<file path="config.mk">
export PLATFORM = ihp-sg13g2
export DESIGN_NAME = clock_period_meter
export DESIGN_NICKNAME = d
export VERILOG_FILES = /design/src/rtl/clock_period_meter.sv
export SDC_FILE = /design/constraint.sdc
export NUM_CORES = 1
export LEC_CHECK = 0
export ABC_AREA = 1
export BUFFER_PORTS_ARGS = -buffer_cell sg13g2_buf_2
export CAP_MARGIN = 20
export CORE_ASPECT_RATIO = 0.7
export CORE_MARGIN = 20
export CORE_UTILIZATION = 53
export CTS_BUF_LIST = sg13g2_buf_4 sg13g2_buf_8 sg13g2_buf_16
export DETAILED_ROUTE_END_ITERATION = 6
export GPL_TIMING_DRIVEN = 0
export PLACE_DENSITY = 0.81
export SLEW_MARGIN = 20
export SYNTH_ARGS = -nofsm -noshare
export SYNTH_HDL_FRONTEND = slang
export SYNTH_SLANG_ARGS = --single-unit
</file>
<file path="constraint.sdc">
create_clock -name i_clock -period 1.3 [get_ports i_clock]
set_input_delay 0.26 -clock i_clock [delete_from_list [all_inputs] [get_ports i_clock]]
set_output_delay 0.26 -clock i_clock [all_outputs]
set_load 0.02 [all_outputs]
</file>
<file path="src/rtl/clock_period_meter.sv">
// Clock period meter: measures the rising-edge-to-rising-edge period of i_sig, and the
// time it is high within that period, both in i_clock cycles. A measurement starts on
// i_start and ends with a one-cycle o_valid pulse, or an o_timeout pulse if no edge arrives.
module clock_period_meter #(
  parameter int unsigned CNT_WIDTH = 24,
  parameter int unsigned TIMEOUT   = 1000000
) (
  input  logic                 i_clock,
  input  logic                 i_reset,
  input  logic                 i_sig,
  input  logic                 i_start,
  output logic                 o_busy,
  output logic                 o_valid,
  output logic                 o_timeout,
  output logic [CNT_WIDTH-1:0] o_period,
  output logic [CNT_WIDTH-1:0] o_high
);

  typedef enum logic [1:0] {
    StIdle,
    StArm,
    StMeasure
  } state_e;

  // A counter holding this value gives up on the next cycle without a rising edge.
  // TIMEOUT never exceeds 2^CNT_WIDTH-1, so the counters cannot wrap.
  localparam logic [CNT_WIDTH-1:0] LastCnt = CNT_WIDTH'(TIMEOUT - 1);
  localparam logic [CNT_WIDTH-1:0] One     = CNT_WIDTH'(1);

  state_e               r_state;
  logic                 r_s1;
  logic                 r_s2;
  logic                 r_s3;
  logic [CNT_WIDTH-1:0] r_wait_cnt;
  logic [CNT_WIDTH-1:0] r_period_cnt;
  logic [CNT_WIDTH-1:0] r_high_cnt;
  logic [CNT_WIDTH-1:0] r_period;
  logic [CNT_WIDTH-1:0] r_high;
  logic                 r_valid;
  logic                 r_timeout;

  logic                 w_rise;

  assign w_rise = r_s2 & ~r_s3;

  // Two-flop synchronizer for i_sig, plus one history flop for edge detection.
  always_ff @(posedge i_clock) begin
    if (i_reset) begin
      r_s1 <= 1'b0;
      r_s2 <= 1'b0;
      r_s3 <= 1'b0;
    end else begin
      r_s1 <= i_sig;
      r_s2 <= r_s1;
      r_s3 <= r_s2;
    end
  end

  // Measurement FSM: wait for a first rising edge, then count until the next one.
  always_ff @(posedge i_clock) begin
    if (i_reset) begin
      r_state      <= StIdle;
      r_wait_cnt   <= '0;
      r_period_cnt <= '0;
      r_high_cnt   <= '0;
      r_period     <= '0;
      r_high       <= '0;
      r_valid      <= 1'b0;
      r_timeout    <= 1'b0;
    end else begin
      r_valid   <= 1'b0;
      r_timeout <= 1'b0;
      case (r_state)
        StIdle: begin
          // An edge coinciding with i_start is ignored: edges are only looked at in ARM.
          if (i_start) begin
            r_state    <= StArm;
            r_wait_cnt <= '0;
          end
        end
        StArm: begin
          if (w_rise) begin
            // The rise cycle itself is the first (high) cycle of the period.
            r_state      <= StMeasure;
            r_period_cnt <= One;
            r_high_cnt   <= One;
          end else if (r_wait_cnt == LastCnt) begin
            r_state   <= StIdle;
            r_timeout <= 1'b1;
            r_period  <= '0;
            r_high    <= '0;
          end else begin
            r_wait_cnt <= r_wait_cnt + One;
          end
        end
        StMeasure: begin
          if (w_rise) begin
            r_state  <= StIdle;
            r_valid  <= 1'b1;
            r_period <= r_period_cnt;
            r_high   <= r_high_cnt;
          end else if (r_period_cnt == LastCnt) begin
            r_state   <= StIdle;
            r_timeout <= 1'b1;
            r_period  <= '0;
            r_high    <= '0;
          end else begin
            r_period_cnt <= r_period_cnt + One;
            if (r_s2) begin
              r_high_cnt <= r_high_cnt + One;
            end
          end
        end
        default: r_state <= StIdle;
      endcase
    end
  end

  assign o_busy    = (r_state != StIdle);
  assign o_valid   = r_valid;
  assign o_timeout = r_timeout;
  assign o_period  = r_period;
  assign o_high    = r_high;

endmodule

</file>
Word-level counts from Yosys, hierarchy flattened --
Index checks and enable logic that the tools add are counted.
Storage, ports and cells: bits in registers 127, bits of input ports 4, output and inout bits 51, word-level logic and storage cells 72
Cells by class: add/sub/neg operators 3, equal/unequal tests 14, muxes and demuxes 31, bitwise operators 3, reductions and logical operators 10
Operator list (number):
- 24-bit two-way mux | 14
- 24-bit case mux with 2 select lines | 5
- 24-bit by 1-bit adder with 24-bit output (second input constant) | 3
- 24-bit by 20-bit == test with 1-bit output (second input constant) | 2
- 2-bit inequality test (second input constant) | 8
- 4-bit AND reduction | 3
- 2-bit two-way mux | 5
- 3-bit inequality test (second input constant) | 2
- 2-bit case mux with 3 select lines | 1
- 2-bit nonzero test | 3
- 1-bit two-way mux | 5
- 5-bit AND reduction | 1
- 3-bit AND reduction | 1
- 2-bit by 1-bit == test with 1-bit output (second input constant) | 1
- 2-bit == test (second input constant) | 1
- 2-bit logical NOT | 1
- 1-bit inverter | 2
- 1-bit case mux with 2 select lines | 1
- 2-bit OR reduction | 1
- 1-bit AND | 1

Logic depth before layout (Yosys ltp) --
Gate-level depths: netlist of run 1.
word-level depth 5, gate-level depth with buffers 15, depth with buffers taken out 14

Worst setup path before layout of run 1 --
OpenSTA, ideal clock, no wires.
kind register -> register, start register r_period_cnt[16], end register r_high[16] (netlist: o_high[16]), setup time 128 ps, data arrival time 1108 ps, required time 1172 ps, slack 64 ps, stages on the path, launching flop included 13, buffers on the path 3, clock period less this slack 1236 ps, cell sequence dfrbpq_1 nand2_1 nor2_2 nand3_1 nor2_1 nor2b_1 inv_1 nand3_1 buf_1 nand2_1 buf_4 buf_8 a22oi_1
Between the ends: cells in the longest elaborated chain, start to end 3
Ends and longest elaborated chain:
- from (decl) | line 35 | logic [CNT_WIDTH-1:0] r_period_cnt;
- from (signal assigned) | line 85 | r_period_cnt <= One;
- from (signal assigned) | line 108 | r_period_cnt <= r_period_cnt + One;
- 24-bit by 20-bit == test with 1-bit output | line 102 | end else if (r_period_cnt == LastCnt) begin
- 3-bit inequality test (no source line)
- 4-bit AND reduction (no source line)
- to (signal assigned) | line 101 | r_high <= r_high_cnt;
- to (decl) | line 38 | logic [CNT_WIDTH-1:0] r_high;
No other way between the ends. A chain may end at the register's enable or synchronous reset.

Final worst setup path of run 1 --
start register r_period_cnt[3], end register r_period_cnt[17]
Between the ends: cells in the longest elaborated chain, start to end 4, elaborated cells between the ends (all ways) 7, classes of those cells add/sub (1); eq/ne (2); mux (3); reduce/logical (1)
Ends and longest elaborated chain:
- 24-bit by 1-bit adder with 24-bit output | line 108
- 24-bit two-way mux | line 102
- 24-bit two-way mux | line 97 | if (w_rise) begin
- 24-bit case mux with 2 select lines | line 73 | case (r_state)
Several ways; a longest one is shown, not always the timed one. The select of a mux whose other input is x is not followed.

==> results.py, run 1 <==
metrics = {
    "placement": {
        "pre_cts_ws_ns": -0.635,
        "place_inst": 909,
        "io_buffers": 53,
        "dp_hpwl_um": 15500,
        "gp_routability_congestion": 0.496,
    },
    "grt": {
        "grt-ovfl-total": 0,
        "gr-usage-all-layers_pct": 11.1,
        "antenna_found_initial": 0,
        "grt_max_degree": 17,
        "busiest_layer": "Metal2",
        "use_metal3_pct": 17.2,
        "grt_pass1_wl_um": 43200,
        "grt_util_metal4_pct": 1.08,
        "grt_pass1_vias": 6225,
        "grt_util_metal2_pct": 27.5,
    },
    "timing": {
        "drv_slew": 0,
        "finalCritPeriodShare_pct": 131,
        "rsz0062_at_grt": "true",
        "post-route-min-period_ns": 1.71,
        "hold_viol": 0,
        "drv_fanout": 1,
        "finalSetupViolCount": 122,
        "relSlewSlack_pct": 88.8,
        "fin_skew_ns": 0.0128,
        "timing.fmax_ghz": 0.586,
        "setup_ws_ns": -0.405,
        "worst_slew_pin_slew_ns": 0.281,
    },
    "clocking": {
        "cts_tree": "built",
        "clk_pin_slew_ns": 0.03,
        "cts_root_buf": "buf_8",
        "htree_levels": 5,
        "worstSkewPairLatency_ns": 0.38,
        "clock-sinks": 127,
        "cts_buffers": 49,
        "cts_max_path_buffers": 3,
    },
    "routing": {
        "metal2_length_um": 15900,
        "first_iter_violations": 878,
        "dr.pass1.iters": 5,
        "via_per_inst": 6.65,
        "drc_errors": 0,
        "wirelength_um": 37400,
        "metal4_wirelength_um": 6390,
        "route.vias.total": 7389,
        "wl_metal3_um": 14900,
        "avgRoutedWirePerCell_um": 33.6,
        "ant_nets": 0,
    },
    "power_and_ir_drop": {
        "switchingPower_mw": 2.14,
        "pwr-share-clk_pct": 45.4,
        "leakage_nw": 397,
        "p_seq_share_pct": 47.5,
        "max-vdd-ir-drop_uv": 15400,
        "p_comb_share_pct": 7.0,
        "switching_share_pct": 18.4,
        "p_int_mw": 9.49,
        "power.density_nw_per_um2": 695,
    },
    "logic_synthesis": {
        "synth-compound-area-share_pct": 9.50,
        "synthMuxAreaShare_pct": 0,
        "synthSimpleGateAreaFrac_pct": 25.8,
        "ys_ff_latch": 127,
        "ys_warn_count": 1,
        "syn_area_um2": 11000,
        "synth_comb_area_leader": "simple AND/OR/NAND/NOR gates",
        "synth_xor_area_share_pct": 0,
        "synth_flop_cell": "dfrbpq_1",
        "ys_seq_area_share_pct": 56.6,
        "postSynthCellCount": 704,
        "synth_cell_types": 27,
        "synth_area_per_cell_um2": 15.6,
    },
    "setup_path": {
        "timing.rr.start": "r_period_cnt[3]",
        "max_stage_delay_ns": 0.24,
        "reg2reg_setup_slack_ns": -0.41,
        "path_class": "reg -> reg",
        "reg2reg_depth": 11,
        "cp_max_fo": 6,
        "cp-end-kind": "flop",
        "rr_endpoint": "r_period_cnt[17]",
        "path_cells": "buf_1 > nand2_1 > nor2b_1 > nand2_2 > nor3_2 > nand4_1 > nor2_2 > buf_1 > and2_1 > o21ai_1 > nor2b_1",
        "cpMaxStageDelayCell": "nor2_2",
        "path_buf_inv": 2,
        "worstPathRequired_ns": 1.53,
        "arrival_ns": 1.93,
        "cp-start-kind": "flop",
        "cpLargestDelayFamily": "simple AND/OR/NAND/NOR gates",
    },
    "finish": {
        "area_delta_synth_final_pct": 52.3,
        "finish.utilization_pct": 83.1,
        "final_cells": 1111,
        "diodes": 0,
        "final_common_cell": "buf_1",
        "layout.nets": 1116,
        "drive_gt1_share_pct": 32.9,
        "layout_common_cells": "buf_1 (128), tiehi (127), dfrbpq_1 (92)",
    },
    "hold_path": {
        "min_from": "i_sig",
        "min_path_cells": 2,
        "hp-class": "in -> reg",
        "hold_end": "r_s1",
    },
    "floorplan": {
        "coreArea_um2": 20100,
        "die_area_um2": 34000,
        "tap_cells": 0,
        "die_h_um": 160,
        "rows": 31,
        "die_w_um": 212,
        "ios": 55,
        "initial_core_util_pct": 54.6,
    },
    "outcome": {
        "violations": "max-fanout violations, negative setup slack",
        "status": "complete, but fails checks",
    },
    "flow_run": {
        "maxCapViolCount": 0,
    },
}
==> sequential cells by signal, summed over array words and instances (netlist names), 2 cells and up <==
signal / cells
o_high: 24
o_period: 24
r_high_cnt: 24
r_period_cnt: 24
r_state: 2
r_wait_cnt: 24
==> kinds of logic (layout without fill, tap and decap cells) <==
| group | count (synthesis) | in the layout |
|---|---|---|
| and+or+nand+nor | 339 | 339 |
| buffers and inverters | 135 | 416 |
| DFF | 127 | 127 |
| AOI/OAI and AO/OA | 102 | 102 |
| other | 1 | 127 |
==> cell usage after synthesis, types with 6 or more instances <==
master	number	area share (%)
inv_1	102	5.1
nand3_1	22	1.8
dfrbpq_1	127	57
o21ai_1	19	1.6
nor2_1	95	6.3
nand4_1	9	0.89
buf_1	15	0.99
inv_2	6	0.40
nor2_2	11	1.1
nand2_1	102	6.7
nor2b_1	22	1.8
nand2_2	6	0.59
and3_1	6	0.69
a21oi_1	28	2.3
nor3_1	49	4.0
a22oi_1	48	4.7
and2_1	6	0.50
==> area by class of cell <==
class                   count  area [µm²]
flip-flops and latches    127        6290
multi-input cells         441        4390
fillers                   556        3410
repair buffers            233        2550
clock buffers              49        1500
tie cells                 127         922
inverters                 108         640
plain buffers              25         437
clock inverters             1        5.44
==> how the worst max path moves through the flow <==
stage                                 from                to  slack (ns)  depth (start not counted)
after floorplan           r_period_cnt[16]        o_high[16]        0.06                         12
after global placement                r_s2      o_period[13]       -0.25                          8
after detailed placement  r_period_cnt[16]        o_high[21]       -0.63                         14
after CTS                    r_wait_cnt[1]       o_period[2]       -0.13                         13
after global routing         r_high_cnt[4]    r_high_cnt[14]       -0.42                         12
final                      r_period_cnt[3]  r_period_cnt[17]       -0.41                         11
==> worst reg2reg max path, delay by kind of cell, from the launching register on <==
family                 cells  stage delay [ns]
AOI/OAI and AO/OA          1             0.09
buffers and inverters      2             0.23
DFF                        1             0.20
and+or+nand+nor            8             1.04
==> per-stage QoR <==
| stage | area, µm² | TNS, ns | hold slack, ns | total power [mW] |
|---|---|---|---|---|
| CTS | 15700 | -4.71 | 0.0447 | 11.3 |
| global route | 16700 | -38.52 | 0.0505 | 11.8 |
| floorplan | 11900 | 0 | 0.246 | 5.85 |
| global placement | 12400 | -14.79 | 0.248 | 6.01 |
| detailed placement | 12600 | -38.14 | 0.258 | 6.05 |
| finish | 16700 | -34.24 | 0.0544 | 11.6 |
==> metal layers <==
metal   part of all wire [%]  up-vias
Metal5                  0.61        -
Metal4                    17       36
Metal3                    40      832
Metal2                    42     3439
Metal1                     -     3082
==> power groups by stage <==
stage               registers [mW]  logic [mW]  clock network, mW
finish                        5.53       0.819               5.28
global route                  5.54       0.861               5.43
CTS                           5.52       0.682               5.12
detailed placement            5.56       0.491                  0
global placement              5.55       0.461                  0
floorplan                     5.62       0.226                  0
==> what timing repair did <==
item | CTS | global route
pin swaps | 53 | 79
hold buffers | 0 | 0
setup endpoints to repair | 120 | 122
setup buffers | 90 | 97
resized for setup | 161 | 129
No activity file was read; power rests on OpenSTA's default activity.
==> run 2, diff against run 1 <==
CORE_UTILIZATION = 45   (was 53)
PLACE_DENSITY = 0.7   (was 0.81)
TNS_END_PERCENT = 1   (was default)
==> run 2 against run 1 <==
  * The flow still finishes with violations (max-fanout violations, negative setup slack)
  * Fmax is 18% higher
  * Core utilization is 16 points lower
  * Cell count is 8.4% lower
  * Combinational power is 15% lower
  * First-iteration DRC count is 67% lower
  * Clock power is 4.0% lower
  * Register-to-register slack better by 0.26 ns
  * Power is 2.8% lower
  * Count of clock-buffer cells in the layout stayed put
  * Non-clock buffer count is 93 lower
  * Setup slack better by 0.26 ns
  * Sequential cell count stayed put
  * Highest routed layer unchanged
==> results.py, run 2 (same netlist as run 1, synthesis figures left out) <==
metrics = {
    "grt": {
        "grt_max_degree": 17,
        "grt_util_metal4_pct": 0.0231,
        "grt_pass1_vias": 5646,
        "use_metal3_pct": 13.8,
        "gr-usage-all-layers_pct": 7.99,
        "busiest_layer": "Metal2",
        "grt_pass1_wl_um": 35700,
        "grt-ovfl-total": 0,
        "antenna_found_initial": 0,
        "grt_util_metal2_pct": 18.7,
    },
    "timing": {
        "fin_skew_ns": 0.0108,
        "finalSetupViolCount": 99,
        "post-route-min-period_ns": 1.44,
        "setup_ws_ns": -0.142,
        "relSlewSlack_pct": 91.6,
        "drv_slew": 0,
        "hold_viol": 0,
        "worst_slew_pin_slew_ns": 0.210,
        "finalCritPeriodShare_pct": 111,
        "timing.fmax_ghz": 0.694,
        "rsz0062_at_grt": "true",
        "whs_ns": 0.0588,
        "drv_fanout": 1,
    },
    "setup_path": {
        "reg2reg_depth": 13,
        "reg2reg_setup_slack_ns": -0.14,
        "path_class": "reg -> reg",
        "arrival_ns": 1.69,
        "cp-start-kind": "flop",
        "cp-end-kind": "flop",
        "timing.rr.start": "r_period_cnt[19]",
        "worstPathRequired_ns": 1.54,
        "rr_endpoint": "r_period_cnt[17]",
        "cp_max_fo": 8,
    },
    "finish": {
        "layout.nets": 1023,
        "finish.utilization_pct": 66.8,
        "area_delta_synth_final_pct": 41.3,
        "design_area_um2": 15500,
        "layout_common_cells": "tiehi (127), dfrbpq_1 (98), inv_1 (93)",
        "drive_gt1_share_pct": 27.0,
        "diodes": 0,
        "final_common_cell": "tiehi",
    },
    "routing": {
        "via_per_inst": 5.38,
        "drc_errors": 0,
        "first_iter_violations": 289,
        "avgRoutedWirePerCell_um": 22.4,
        "ant_nets": 0,
        "dr.pass1.iters": 5,
        "route.vias.total": 5479,
        "wirelength_um": 22800,
    },
    "outcome": {
        "violations": "max-fanout violations, negative setup slack",
        "status": "complete, but fails checks",
    },
    "clocking": {
        "cts_buffers": 49,
        "cts_max_path_buffers": 3,
        "worstSkewPairLatency_ns": 0.37,
        "clk_pin_slew_ns": 0.02,
        "cts_root_buf": "buf_8",
        "htree_levels": 5,
        "cts_tree": "built",
        "holdBufCountCts": 0,
        "clock-sinks": 127,
    },
    "power_and_ir_drop": {
        "p_seq_share_pct": 48.9,
        "p_int_mw": 9.45,
        "p_comb_share_pct": 6.2,
        "leakage_nw": 596,
        "max-vdd-ir-drop_uv": 20400,
        "pwr-share-clk_pct": 44.9,
        "power.density_nw_per_um2": 728,
        "switching_share_pct": 16.4,
        "switchingPower_mw": 1.85,
    },
    "flow_run": {
        "maxCapViolCount": 0,
    },
    "floorplan": {
        "initial_core_util_pct": 47.3,
        "tap_cells": 0,
        "die_h_um": 171,
        "coreArea_um2": 23200,
        "ios": 55,
        "rows": 33,
        "die_area_um2": 38700,
        "die_w_um": 227,
    },
    "placement": {
        "pre_cts_ws_ns": -0.788,
        "dp_hpwl_um": 15600,
        "placed_area_um2": 12600,
        "gp_routability_congestion": 0.481,
        "io_buffers": 53,
    },
    "hold_path": {
        "min_path_cells": 2,
        "min_from": "i_sig",
        "hold_end": "r_s1",
        "hp-class": "in -> reg",
    },
}
-- run 2: cell count changes in the layout (fill, tap and decap cells not counted), moves of 8 or more --
cell	previous run	this run
nor2_2	58	30
nor2_1	48	76
buf_2	84	76
a21oi_1	17	26
a21oi_2	11	2
buf_1	128	51
nor3_1	23	39
buf_8	61	51
nor3_2	31	15
-- run 2: per-layer routing --
layer   part of all wire [%]  routed length [µm]  up-vias
Metal4                   3.5                 801        4
Metal2                    49               11300     2420
Metal5                  0.26                  59        -
Metal3                    47               10700      163
Metal1                     -                   -     2892
-- run 2: what timing repair did --
item / 4_1_cts / 5_1_grt
gates resized for setup: 143 / 46
setup endpoints to repair: 119 / 121
setup buffers: 58 / 10
cloned: 0 / 0
pin swaps: 56 / 34
-- run 2: critical path, stage by stage (launching register included) --
cell      delay, ns
dfrbpq_2       0.22
nand2_2        0.07
nor2_1         0.07
nand3_1        0.13
nor2_2         0.12
nor2b_2        0.07
nor2_2         0.09
buf_4          0.12
buf_8          0.09
nor2_2         0.06
buf_1          0.08
and2_1         0.08
o21ai_1        0.09
nor2b_1        0.04
-- run 2: final cells by class --
class | count | area (µm²)
plain buffers | 26 | 448
clock buffers | 49 | 1500
clock inverters | 1 | 5.44
fillers | 1118 | 7710
inverters | 108 | 628
multi-input cells | 441 | 4080
flip-flops and latches | 127 | 6270
tie cells | 127 | 922
repair buffers | 139 | 1670
-- run 2: worst max path at each step --
stage,start,to,cells after the start
global placement,i_reset,o_period[2],6
global route,r_wait_cnt[8],r_wait_cnt[19],12
detailed placement,r_period_cnt[16],o_period[14],14
finish,r_period_cnt[19],r_period_cnt[17],13
floorplan,r_period_cnt[16],o_high[16],12
CTS,r_wait_cnt[9],o_period[9],11
-- run 2: power by group through the flow --
stage | Clock [mW] | Sequential (mW) | Combinational (mW)
6_report | 5.07 | 5.53 | 0.699
5_1_grt | 5.34 | 5.54 | 0.763
4_1_cts | 5.13 | 5.53 | 0.667
3_5_place_dp | 0 | 5.56 | 0.495
3_3_place_gp | 0 | 5.56 | 0.469
2_1_floorplan | 0 | 5.62 | 0.226
-- run 2: metrics by stage --
step	TNS [ns]	instances	power (mW)
6_report	-6.52	1018	11.3
5_1_grt	-18.13	1018	11.6
4_1_cts	-4.98	1012	11.3
3_5_place_dp	-50.39	909	6.06
3_3_place_gp	-24.71	883	6.03
2_1_floorplan	0	830	5.85
==> run 3, diff against run 2 <==
HOLD_SLACK_MARGIN = 0.08   (was default)
PLACE_DENSITY = 0.76   (was 0.7)
clock period = 1.57 ns   (was 1.3 ns; I/O delays follow)
==> run 3 against run 2 <==
  * The flow finishes with violations (max-fanout violations)
  * Power is 18% lower
  * Critical path depth decreased by 1
  * Count of clock-buffer cells in the layout unchanged
==> results.py, run 3 (same netlist as run 1, synthesis figures left out) <==
metrics = {
    "outcome": {
        "status": "complete, but fails checks",
        "violations": "max-fanout violations",
    },
    "floorplan": {
        "die_w_um": 227,
        "die_area_um2": 38700,
        "initial_core_util_pct": 47.3,
        "die_h_um": 171,
        "rows": 33,
        "coreArea_um2": 23200,
        "ios": 55,
        "tap_cells": 0,
    },
    "grt": {
        "grt_max_degree": 17,
        "antenna_found_initial": 0,
        "gr-usage-all-layers_pct": 7.41,
        "grt_pass1_wl_um": 33700,
        "grt_pass1_vias": 5476,
        "grt-ovfl-total": 0,
    },
    "timing": {
        "worst_slew_pin_slew_ns": 0.270,
        "finalCritPeriodShare_pct": 99.8,
        "timing.fmax_ghz": 0.638,
        "rsz0062_at_grt": "true",
        "relSlewSlack_pct": 89.2,
        "fin_skew_ns": 0.00732,
        "post-route-min-period_ns": 1.57,
        "hold_viol": 0,
        "drv_slew": 0,
        "setup_ws_ns": 0.00382,
        "drv_fanout": 1,
        "finalSetupViolCount": 0,
        "fin_setup_tns_ns": 0,
    },
    "setup_path": {
        "cp-end-kind": "flop",
        "worstPathRequired_ns": 1.82,
        "cp_max_fo": 3,
        "path_class": "reg -> reg",
        "reg2reg_depth": 12,
        "cp-start-kind": "flop",
        "arrival_ns": 1.81,
    },
    "clocking": {
        "holdBufCountCts": 0,
        "cts_tree": "built",
        "cts_buffers": 49,
        "clk_pin_slew_ns": 0.02,
        "worstSkewPairLatency_ns": 0.36,
        "clock-sinks": 127,
        "cts_max_path_buffers": 3,
        "htree_levels": 5,
        "cts_root_buf": "buf_8",
    },
    "finish": {
        "diodes": 0,
        "finish.utilization_pct": 63.2,
        "area_delta_synth_final_pct": 33.6,
        "final_common_cell": "tiehi",
        "final_cells": 997,
        "drive_gt1_share_pct": 20.0,
        "layout.nets": 1002,
        "layout_common_cells": "tiehi (127), dfrbpq_1 (119), inv_1 (100)",
    },
    "routing": {
        "route.vias.total": 5349,
        "wirelength_um": 21600,
        "avgRoutedWirePerCell_um": 21.7,
        "first_iter_violations": 269,
        "dr.pass1.iters": 4,
        "via_per_inst": 5.37,
        "ant_nets": 0,
        "drc_errors": 0,
    },
    "placement": {
        "gp_routability_congestion": 0.485,
        "io_buffers": 53,
        "dp_hpwl_um": 15600,
        "pre_cts_ws_ns": -0.456,
        "place_inst": 909,
    },
    "flow_run": {
        "maxCapViolCount": 0,
    },
    "power_and_ir_drop": {
        "power.density_nw_per_um2": 631,
        "max-vdd-ir-drop_uv": 9070,
        "leakage_nw": 626,
    },
    "hold_path": {
        "min_path_cells": 2,
        "hp-class": "in -> reg",
    },
}
-- run 3: path summary, 6_finish.rpt --
path | startpoint | to | slack, ns
worst min-delay path | i_sig | r_s1 | 0.10
worst max-delay path | r_wait_cnt[1] | r_wait_cnt[23] | 0.004
worst max register to register | r_wait_cnt[1] | r_wait_cnt[23] | 0.004
worst min register to register | r_s1 | r_s2 | 0.26
-- run 3: layout make-up --
class | count | area [µm²]
plain buffers | 27 | 330
clock buffers | 49 | 1500
clock inverters | 1 | 5.44
fillers | 1174 | 8550
inverters | 108 | 611
multi-input cells | 441 | 3930
flip-flops and latches | 127 | 6240
tie cells | 127 | 922
repair buffers | 117 | 1140
-- run 3: report_power, final --
part | internal [mW] | switching, mW
clock | 3.01 | 1.21
combinational | 0.183 | 0.283
sequential | 4.54 | 0.0352
-- run 3: metrics by stage --
step | power (mW) | area (µm²) | hold slack (ns)
after floorplan | 4.84 | 11900 | 0.246
after global placement | 4.99 | 12400 | 0.250
after detailed placement | 5.01 | 12600 | 0.254
after CTS | 9.24 | 14300 | 0.0860
after global routing | 9.51 | 14700 | 0.0831
final | 9.26 | 14700 | 0.104
-- run 3: per-layer routing --
layer / track usage [%] / routed length (µm)
Metal2: 17.3 / 11100
Metal3: 12.8 / 10100
Metal4: 0 / 415
Metal5: 0 / 9
-- run 3: worst max-delay path, cell delays in order (launching register included) --
cell	delay (ns)
dfrbpq_1	0.20
nand2_2	0.09
nor3_2	0.14
buf_2	0.13
nand4_1	0.16
nor2_1	0.13
nand2_1	0.13
inv_1	0.10
nand2_2	0.10
nor2_1	0.10
nand3_1	0.09
nand2_1	0.05
nor2_1	0.03
-- run 3: repair_timing --
| action | in CTS | in global routing |
|---|---|---|
| setup buffers | 14 | 26 |
| pin swaps | 9 | 24 |
| cloned | 0 | 0 |
| endpoints found under the setup margin | 93 | 101 |
| gates resized for setup | 35 | 46 |
